<file path="src/rtl/ws_cart_pkg.sv">
// ws_cart_pkg: cartridge unlock constants and the unlock host FSM state enum
package ws_cart_pkg;
  localparam logic [7:0] UNLOCK_ADDR_ACK = 8'h5A;
  localparam logic [7:0] UNLOCK_ADDR_NAK = 8'hA5;
  localparam logic [7:0] ADDR_IDLE = 8'hFF;
  localparam logic [15:0] UNLOCK_PAYLOAD = 16'h28A0;
  localparam int UNLOCK_FRAME_BITS = 18;
  typedef enum logic [2:0] {
    ST_IDLE, ST_SEND_ACK, ST_SEND_NAK, ST_WAIT_START, ST_SHIFT, ST_CHECK, ST_FAIL, ST_DONE
  } unlock_state_e;
endpackage

</file>
<file path="src/rtl/ws_unlock_host_if.sv">
// ws_unlock_host_if: console-facing request/status and cartridge bus signals of the unlock host
interface ws_unlock_host_if;
  logic START;
  logic SI;
  logic [7:0] ADDR;
  logic CEn;
  logic BUSY;
  logic DONE;
  logic OK;
  logic UNLOCKED;
  logic [15:0] RX_WORD;
  modport master (input START, SI, output ADDR, CEn, BUSY, DONE, OK, UNLOCKED, RX_WORD);
  modport slave (output START, SI, input ADDR, CEn, BUSY, DONE, OK, UNLOCKED, RX_WORD);
endinterface

</file>
<file path="src/rtl/ws_unlock_deser.sv">
// ws_unlock_deser: LSB-first payload shift register with saturating bit counter and stop-bit capture
module ws_unlock_deser
  import ws_cart_pkg::*;
(
  input  logic        CLK,
  input  logic        RSTn,
  input  logic        shift_en,
  input  logic        clear,
  input  logic        si,
  output logic        full,
  output logic [15:0] word,
  output logic        stop
);
  // start bit is consumed by the FSM, so the stop bit lands at count 16
  localparam logic [4:0] LAST = 5'(UNLOCK_FRAME_BITS - 2);
  logic [4:0] cnt;
  always_ff @(posedge CLK or negedge RSTn)
    if (!RSTn) begin
      cnt <= '0;
      word <= '0;
      stop <= 1'b0;
    end else if (clear) begin
      cnt <= '0;
    end else if (shift_en) begin
      if (cnt < LAST) word <= {si, word[15:1]};
      else if (cnt == LAST) stop <= si;
      if (cnt != 5'd31) cnt <= cnt + 5'd1;
    end
  assign full = cnt == LAST;
endmodule

</file>
<file path="src/rtl/ws_unlock_host.sv">
// ws_unlock_host: cartridge mapper unlock initiator; WS_UNLOCK_RETRY_EN enables retries after timeout
module ws_unlock_host
  import ws_cart_pkg::*;
#(
  parameter int TIMEOUT = 64,
  parameter int RETRIES = 2
) (
  input logic CLK,
  input logic RSTn,
  ws_unlock_host_if.master bus
);
  unlock_state_e state, nxt;
  logic [7:0] addr_q;
  logic [15:0] tcnt;
  logic ok_q, unl_q, done_q, full, stop;
  logic [15:0] word;
`ifdef WS_UNLOCK_RETRY_EN
  logic [7:0] att;
  always_ff @(posedge CLK or negedge RSTn)
    if (!RSTn) att <= '0;
    else att <= (state == ST_IDLE) ? 8'd0 : (state == ST_FAIL) ? att + 8'd1 : att;
`else
  logic [31:0] unused_retries;
  assign unused_retries = RETRIES;
`endif
  always_ff @(posedge CLK or negedge RSTn)
    if (!RSTn) state <= ST_IDLE;
    else state <= nxt;
  always_comb begin
    nxt = state;
    case (state)
      ST_IDLE:       if (bus.START && !unl_q && !done_q) nxt = ST_SEND_ACK;
      ST_SEND_ACK:   nxt = ST_SEND_NAK;
      ST_SEND_NAK:   nxt = ST_WAIT_START;
      ST_WAIT_START: nxt = !bus.SI ? ST_SHIFT : (tcnt == 16'(TIMEOUT - 2)) ? ST_FAIL : ST_WAIT_START;
      ST_SHIFT:      if (full) nxt = ST_CHECK;
      ST_CHECK:      nxt = ST_DONE;
`ifdef WS_UNLOCK_RETRY_EN
      ST_FAIL:       nxt = (att < 8'(RETRIES)) ? ST_SEND_ACK : ST_DONE;
`else
      ST_FAIL:       nxt = ST_DONE;
`endif
      ST_DONE:       nxt = ST_IDLE;
      default:       nxt = ST_IDLE;
    endcase
  end
  // ADDR is registered from the next state so the unlock bytes line up with SEND_ACK/SEND_NAK
  always_ff @(posedge CLK or negedge RSTn)
    if (!RSTn) begin
      addr_q <= ADDR_IDLE;
      tcnt <= '0;
      ok_q <= 1'b0;
      unl_q <= 1'b0;
      done_q <= 1'b0;
    end else begin
      addr_q <= (nxt == ST_SEND_ACK) ? UNLOCK_ADDR_ACK : (nxt == ST_SEND_NAK) ? UNLOCK_ADDR_NAK : ADDR_IDLE;
      tcnt <= (state == ST_WAIT_START) ? tcnt + 16'd1 : 16'd0;
      ok_q <= (state == ST_CHECK) ? (word == UNLOCK_PAYLOAD && !stop) :
              (nxt == ST_SEND_ACK || state == ST_FAIL) ? 1'b0 : ok_q;
      unl_q <= unl_q | (state == ST_DONE && ok_q);
      done_q <= state == ST_DONE;
    end
  ws_unlock_deser u_deser (
    .CLK(CLK),
    .RSTn(RSTn),
    .shift_en(state == ST_SHIFT),
    .clear(state == ST_WAIT_START),
    .si(bus.SI),
    .full(full),
    .word(word),
    .stop(stop)
  );
  assign bus.ADDR = addr_q;
  assign bus.CEn = 1'b1;
  assign bus.BUSY = state != ST_IDLE;
  assign bus.DONE = done_q;
  assign bus.OK = ok_q;
  assign bus.UNLOCKED = unl_q;
  assign bus.RX_WORD = word;
endmodule

</file>
<file path="src/flat_wrapper.sv">
// flat-port wrapper written by rule: the top's interface ports become plain ports
module ws_unlock_host_flat import ws_cart_pkg::*;
#(
  parameter int TIMEOUT = 64,
  parameter int RETRIES = 2
)
  (CLK, RSTn, bus_START, bus_SI, bus_ADDR, bus_CEn, bus_BUSY, bus_DONE, bus_OK, bus_UNLOCKED, bus_RX_WORD);
  ws_unlock_host_if bus_i ();
  input logic CLK;
  input logic RSTn;
  input wire logic [$bits(bus_i.START)-1:0] bus_START;
  input wire logic [$bits(bus_i.SI)-1:0] bus_SI;
  output wire logic [$bits(bus_i.ADDR)-1:0] bus_ADDR;
  output wire logic [$bits(bus_i.CEn)-1:0] bus_CEn;
  output wire logic [$bits(bus_i.BUSY)-1:0] bus_BUSY;
  output wire logic [$bits(bus_i.DONE)-1:0] bus_DONE;
  output wire logic [$bits(bus_i.OK)-1:0] bus_OK;
  output wire logic [$bits(bus_i.UNLOCKED)-1:0] bus_UNLOCKED;
  output wire logic [$bits(bus_i.RX_WORD)-1:0] bus_RX_WORD;
  assign bus_i.START = bus_START;
  assign bus_i.SI = bus_SI;
  assign bus_ADDR = bus_i.ADDR;
  assign bus_CEn = bus_i.CEn;
  assign bus_BUSY = bus_i.BUSY;
  assign bus_DONE = bus_i.DONE;
  assign bus_OK = bus_i.OK;
  assign bus_UNLOCKED = bus_i.UNLOCKED;
  assign bus_RX_WORD = bus_i.RX_WORD;
  ws_unlock_host #(.TIMEOUT(TIMEOUT), .RETRIES(RETRIES)) u_core (.CLK(CLK), .RSTn(RSTn), .bus(bus_i));
endmodule
</file>
<file path="config.mk">
export PLATFORM = ihp-sg13g2
export DESIGN_NAME = ws_unlock_host_flat
export DESIGN_NICKNAME = d
export VERILOG_FILES = /design/src/rtl/ws_cart_pkg.sv /design/src/rtl/ws_unlock_host_if.sv /design/src/rtl/ws_unlock_deser.sv /design/src/rtl/ws_unlock_host.sv /design/src/flat_wrapper.sv
export SDC_FILE = /design/constraint.sdc
export NUM_CORES = 1
export LEC_CHECK = 0
export ABC_AREA = 1
export BUFFER_PORTS_ARGS = -buffer_cell sg13g2_buf_2
export CAP_MARGIN = 10
export CELL_PAD_IN_SITES_DETAIL_PLACEMENT = 1
export CELL_PAD_IN_SITES_GLOBAL_PLACEMENT = 2
export CORE_MARGIN = 20
export CORE_UTILIZATION = 40
export DETAILED_ROUTE_END_ITERATION = 12
export MAX_ROUTING_LAYER = Metal4
export PLACE_DENSITY_LB_ADDON = 0.2
export SLEW_MARGIN = 20
export SYNTH_ARGS = -nofsm -noshare
export SYNTH_HDL_FRONTEND = slang
export SYNTH_SLANG_ARGS = --single-unit
</file>
<file path="constraint.sdc">
create_clock -name CLK -period 2.5 [get_ports CLK]
set_clock_uncertainty 0.2 [all_clocks]
set_input_delay 0.25 -clock CLK [delete_from_list [all_inputs] [get_ports CLK]]
set_output_delay 0.25 -clock CLK [all_outputs]
set_load 0.03 [all_outputs]
</file>
==> results_dict.tcl, run 1 <==
set metrics [dict create \
    ant_nets 0 \
    p_leak_nw 275 \
    hpwl_um 4840 \
    path_class "reg -> reg" \
    nWellTaps 0 \
    ff2ff_path_depth 9 \
    syn_inst 213 \
    grt_max_degree 9 \
    reg2reg_slack_ps 820 \
    die-area_um2 18500 \
    antenna_found_initial 0 \
    status "finished, final reports clean" \
    die_h_um 136 \
    ys_seq_area_frac 0.611 \
    post_cts_resize_count 0 \
    first_global_vias 1611 \
    drv_slew 0 \
    syn_avg_cell_area_um2 17.3 \
    ys_types 24 \
    worst_pin_slew_ps 260 \
    arrival_ps 1590 \
    vias 1491 \
    synth_area_um2 3690 \
    row_count 24 \
    cts_buffers 9 \
    required_ps 2410 \
    critPathCaptureType "flip-flop" \
    synth_top_cell_area_share 0.611 \
    min_period_ps 1680 \
    clk_pin_slew_ps 40 \
    nets 262 \
    area_growth_pct 12.3 \
    tns_ps 0 \
    start_util 0.426 \
    finalCritPeriodShare 0.671 \
    gp_congestion 0.570 \
    setup_violations 0 \
    avgRoutedWirePerCell_um 24.2 \
    htree_levels 3 \
    combPwrFrac 0.232 \
    p_sw_uw 544 \
    grt_pass1_wl_um 9770 \
    yosysWarnings 1 \
    cts-root-buf "buf_4" \
    drt-vias-per-instance 5.78 \
    max_slew_margin 0.896 \
    dieWidth_um 136 \
    nFillCells 601 \
    drc 0 \
    p_seq_frac 0.625 \
    postCtsSetupBuffers 0 \
    yosys.area.top_type "dfrbpq_1" \
    diodes 0 \
    p_per_area_nw_per_um2 494 \
    hp-class "in -> reg" \
    hold_slack_ps 28.8 \
    drt_iter0_markers 54 \
    ys_seq_elements 46 \
    drv_fanout 0 \
    rr_startpoint "u_core.tcnt[0]" \
    startpoint_type "flip-flop" \
    min_to "u_core.state[1]" \
    io_pins 33 \
    firstDrtPassIters 4 \
    cp_max_fo 4 \
    portBuffers 31 \
    synth_area_leaders "dfrbpq_1 61%, nor2_1 5.1%, inv_1 4.3%, nand2_1 4.1%, nor3_1 3.7%" \
    hold_start "bus_SI" \
    total_power_mw 2.05 \
    core_um2 8670 \
    layout_commonest_cell "dfrbpq_1" \
    grt_usage 0.0674 \
    swShare 0.265 \
    clockPowerShare 0.143 \
    clk_latency_ps 230 \
    intPower_mw 1.51 \
    numClockSinks 46 \
    hold_depth 3 \
    drive_above_1_share 0.182 \
    finalHoldViolCount 0 \
    fmaxAchievable_mhz 596 \
    peakVddDrop_mv 2.82 \
    r2r_end "u_core.tcnt[15]" \
    max_cap_violations 0 \
    clk_path_buf_depth 2 \
    grt-ovfl-total 0 \
    cts_tree "done" \
    synth_fp_nets 217 \
    wl_um 6240 \
    rsz0062_at_grt "false" \
    layout_common_cells "46 x dfrbpq_1, 31 x inv_1, 31 x buf_2" \
]
## cells in the mapped netlist
library cell,n
and2_1,1
a221oi_1,1
mux2_1,7
nor4_1,7
a21oi_1,6
buf_1,11
and3_1,1
nand3b_1,2
nand2_2,2
nand3_1,5
nor2_1,26
nor2b_2,1
dfrbpq_1,46
nand2b_2,1
inv_1,29
o21ai_1,15
a21o_1,1
nand4_1,5
nor2_2,1
tiehi,1
nor2b_1,6
nand2_1,21
nor3_2,2
nor3_1,15
## logic make-up (layout without fill, tap and decap cells)
family                 Yosys count  after routing  synth area share
AOI/OAI and AO/OA               23             23            0.0590
buffers and inverters           40             85            0.0644
DFF                             46             46             0.611
muxes                            7              7            0.0344
other                            1              1           0.00197
and+or+nand+nor                 96             96             0.230
## flip-flops by register name, summed over array words and instances, names as in the netlist
name                 count
u_core.bus.OK            1
u_core.bus.ADDR          2
u_core.u_deser.word     16
u_core.bus.DONE          1
u_core.state             3
u_core.u_deser.stop      1
u_core.u_deser.cnt       5
u_core.bus.UNLOCKED      1
u_core.tcnt             16
## per-layer routing
layer   wire, um  up-vias  track usage
Metal1         -      824            -
Metal2      3450      667        0.120
Metal3      2790        0       0.0784
Metal4         0        0            0
Metal5         0        -            -
## through the flow
| stage | setup slack, ps | instance area (um^2) | std cells | util |
|---|---|---|---|---|
| 4_1_cts | 804 | 4130 | 257 | 0.476 |
| 6_report | 821 | 4140 | 258 | 0.478 |
| 3_3_place_gp | 894 | 3990 | 246 | 0.460 |
| 3_5_place_dp | 840 | 3990 | 246 | 0.460 |
| 2_1_floorplan | 1040 | 3690 | 213 | - |
| 5_1_grt | 626 | 4140 | 258 | 0.478 |
## critical path, cell delays in order, from the launching register on
cell and delay [ps]:
dfrbpq_1 220, nand2_2 80, nor2_2 100, nand4_1 220, nor3_2 170, nand3_1 170, nor3_2 170, nand2_2 90
nand2b_2 40, nor2b_2 90
## power by group through the flow
stage / Combinational, mW / Clock, mW / Sequential, mW
6_report: 0.476 / 0.292 / 1.28
5_1_grt: 0.525 / 0.327 / 1.29
4_1_cts: 0.488 / 0.302 / 1.28
3_5_place_dp: 0.487 / 0 / 1.30
3_3_place_gp: 0.484 / 0 / 1.29
2_1_floorplan: 0.228 / 0 / 1.37
## worst max path at each step
stage                    from  depth (start not counted)              end
2_1_floorplan  u_core.tcnt[0]                          9  u_core.tcnt[15]
3_3_place_gp   u_core.tcnt[0]                          9  u_core.tcnt[15]
3_5_place_dp   u_core.tcnt[0]                          9  u_core.tcnt[15]
4_1_cts        u_core.tcnt[0]                          9  u_core.tcnt[15]
5_1_grt        u_core.tcnt[0]                          9  u_core.tcnt[15]
6_report       u_core.tcnt[0]                          9  u_core.tcnt[15]
## area by class of cell
type,instances,area [um^2],area share
multi-input combinational,126,1190,0.288
tie,1,7.26,0.00175
timing repair buffer,45,392,0.0946
inverter,29,158,0.0381
sequential,46,2250,0.544
clock inverter,2,10.9,0.00263
clock buffer,9,131,0.0315
## repair_timing
action / CTS / global route
hold endpoints to repair: 0 / 1
endpoints found under the setup margin: 0 / 0
hold buffers: 0 / 1
Note: power is estimated with default switching activity, not from simulation.
==> run 2, diff against run 1 <==
Settings changed: CORE_UTILIZATION 40 to 37.
Clock period 2.5 ns to 1.7 ns, I/O delays scaled along.
==> run 2 against run 1 <==
Die area increased by 5.7%. Worst hold slack improved by 74 ps. Largest cell class unchanged. Sequential power increased by 47%. Global-route usage decreased by 0.34 points. Fmax increased by 6.9%. Critical endpoint unchanged. Critical path depth unchanged. Largest power group unchanged. Flip-flop and latch count unchanged. Via count increased by 1.5%. First-iteration DRC count increased by 22%. Combinational power increased by 49%. Sequential share of layout area decreased by 0.77 points. Highest routed layer is now Metal4.
==> results_dict.tcl, run 2 (synthesis results as in run 1) <==
set metrics [dict create \
    fmaxAchievable_mhz 637 \
    die-area_um2 19600 \
    vias 1514 \
    hp-class "reg -> reg" \
    hpwl_um 4850 \
    drt-vias-per-instance 5.76 \
    p_per_area_nw_per_um2 719 \
    r2r_end "u_core.tcnt[15]" \
    grt_pass1_wl_um 10100 \
    htree_levels 3 \
    area_growth_pct 13.9 \
    status "finished, final reports clean" \
    tns_ps 0 \
    gp_congestion 0.634 \
    drv_fanout 0 \
    cts_buffers 9 \
    worst_pin_slew_ps 300 \
    cts-root-buf "buf_4" \
    total_power_mw 3.02 \
    grt_usage 0.0640 \
    ff2ff_path_depth 9 \
    min_to "u_core.u_deser.word[7]" \
    ant_nets 0 \
    finalHoldViolCount 0 \
    design_area_um2 4200 \
    path_class "reg -> reg" \
    postCtsSetupBuffers 0 \
    hold_depth 2 \
    die_h_um 140 \
    post_cts_resize_count 0 \
    top_regs "u_core.tcnt: 16 flops, u_core.u_deser.word: 16 flops, u_core.u_deser.cnt: 5 flops" \
    metal2Wirelength_um 3270 \
    portBuffers 31 \
    rsz0062_at_grt "false" \
    nWellTaps 0 \
    antenna_found_initial 0 \
    reg2reg_slack_ps 130 \
    setup_violations 0 \
    clk_pin_slew_ps 40 \
    layout_commonest_cell "dfrbpq_1" \
    min_period_ps 1570 \
    critPathCaptureType "flip-flop" \
    required_ps 1610 \
    p_leak_nw 315 \
    layout_common_cells "46 x dfrbpq_1, 34 x buf_2, 31 x inv_1" \
    hold_start "u_core.u_deser.word[8]" \
    firstDrtPassIters 4 \
    first_global_vias 1637 \
    startpoint_type "flip-flop" \
    drt_iter0_markers 66 \
    nets 267 \
    max_slew_margin 0.880 \
    max_cap_violations 0 \
    peakVddDrop_mv 5.33 \
    row_count 25 \
    wl_um 6200 \
    drc 0 \
    drv_slew 0 \
    drive_above_1_share 0.190 \
    avgRoutedWirePerCell_um 23.6 \
    grt-ovfl-total 0 \
    numClockSinks 46 \
    core_um2 9390 \
    clk_path_buf_depth 2 \
    cts_tree "done" \
    route.metal4.wl_um 63 \
    io_pins 33 \
    arrival_ps 1480 \
    dpl_cell_area_um2 4010 \
    highest_layer "Metal4" \
    crit_start "u_core.tcnt[0]" \
    hold_buffers 3 \
    wl_metal3_um 2870 \
    crit_path_cell_trace "nand2_2, nor2_2, nand4_1, nor3_2, nand3_1, nor3_2, nand2_2, nand2b_2, nor2b_2" \
    grt_max_degree 9 \
    start_util 0.393 \
    cp_max_fo 4 \
    crit_path_max_incr_delay_ps 220 \
    clk_latency_ps 230 \
    rr_startpoint "u_core.tcnt[0]" \
    diodes 0 \
    finalCritPeriodShare 0.923 \
    dieWidth_um 140 \
    slowest_stage "dfrbpq_1" \
]
==> run 2: changes by cell type in the layout (fill, tap and decap cells not counted), sizes merged <==
cell         previous run  this run
dlygate4sd3             1         3
buf                    53        56
==> run 2: final cells by class <==
type / count / area (um^2)
inverters: 29 / 158
fillers: 653 / 5190
clock buffers: 9 / 131
clock inverters: 2 / 10.9
flip-flops and latches: 46 / 2250
tie cells: 1 / 7.26
repair buffers: 50 / 452
multi-input cells: 126 / 1190
==> run 2: worst max-delay path by stage <==
stage	cells past startpoint	end	slack [ps]
floorplan	9	u_core.tcnt[15]	240
global placement	9	u_core.tcnt[15]	190
detailed placement	9	u_core.tcnt[15]	130
CTS	9	u_core.tcnt[15]	110
global route	9	u_core.tcnt[15]	3
finish	9	u_core.tcnt[15]	130
==> run 2: per-layer routing <==
metal,GRT usage,up-vias
Metal5,-,-
Metal4,0,0
Metal3,0.0769,10
Metal2,0.111,670
Metal1,-,834
==> run 2: critical path, delay by kind of cell, from the launching register on <==
kind / cells / cell delay (ps)
flops: 1 / 220
simple gates: 9 / 1040
==> run 2: power by group <==
| group | internal [mW] | switching, mW |
|---|---|---|
| Combinational | 0.254 | 0.456 |
| Clock | 0.198 | 0.228 |
| Sequential | 1.77 | 0.113 |
| Total | 2.22 | 0.797 |
==> run 2: metrics by stage <==
step	utilization	std cells	hold slack, ps	setup slack (ps)
after floorplan	-	213	67.0	243
after global routing	0.448	263	129	3.32
after detailed placement	0.427	249	93.2	133
after global placement	0.427	249	87.6	192
after CTS	0.448	263	107	111
final	0.448	263	103	130
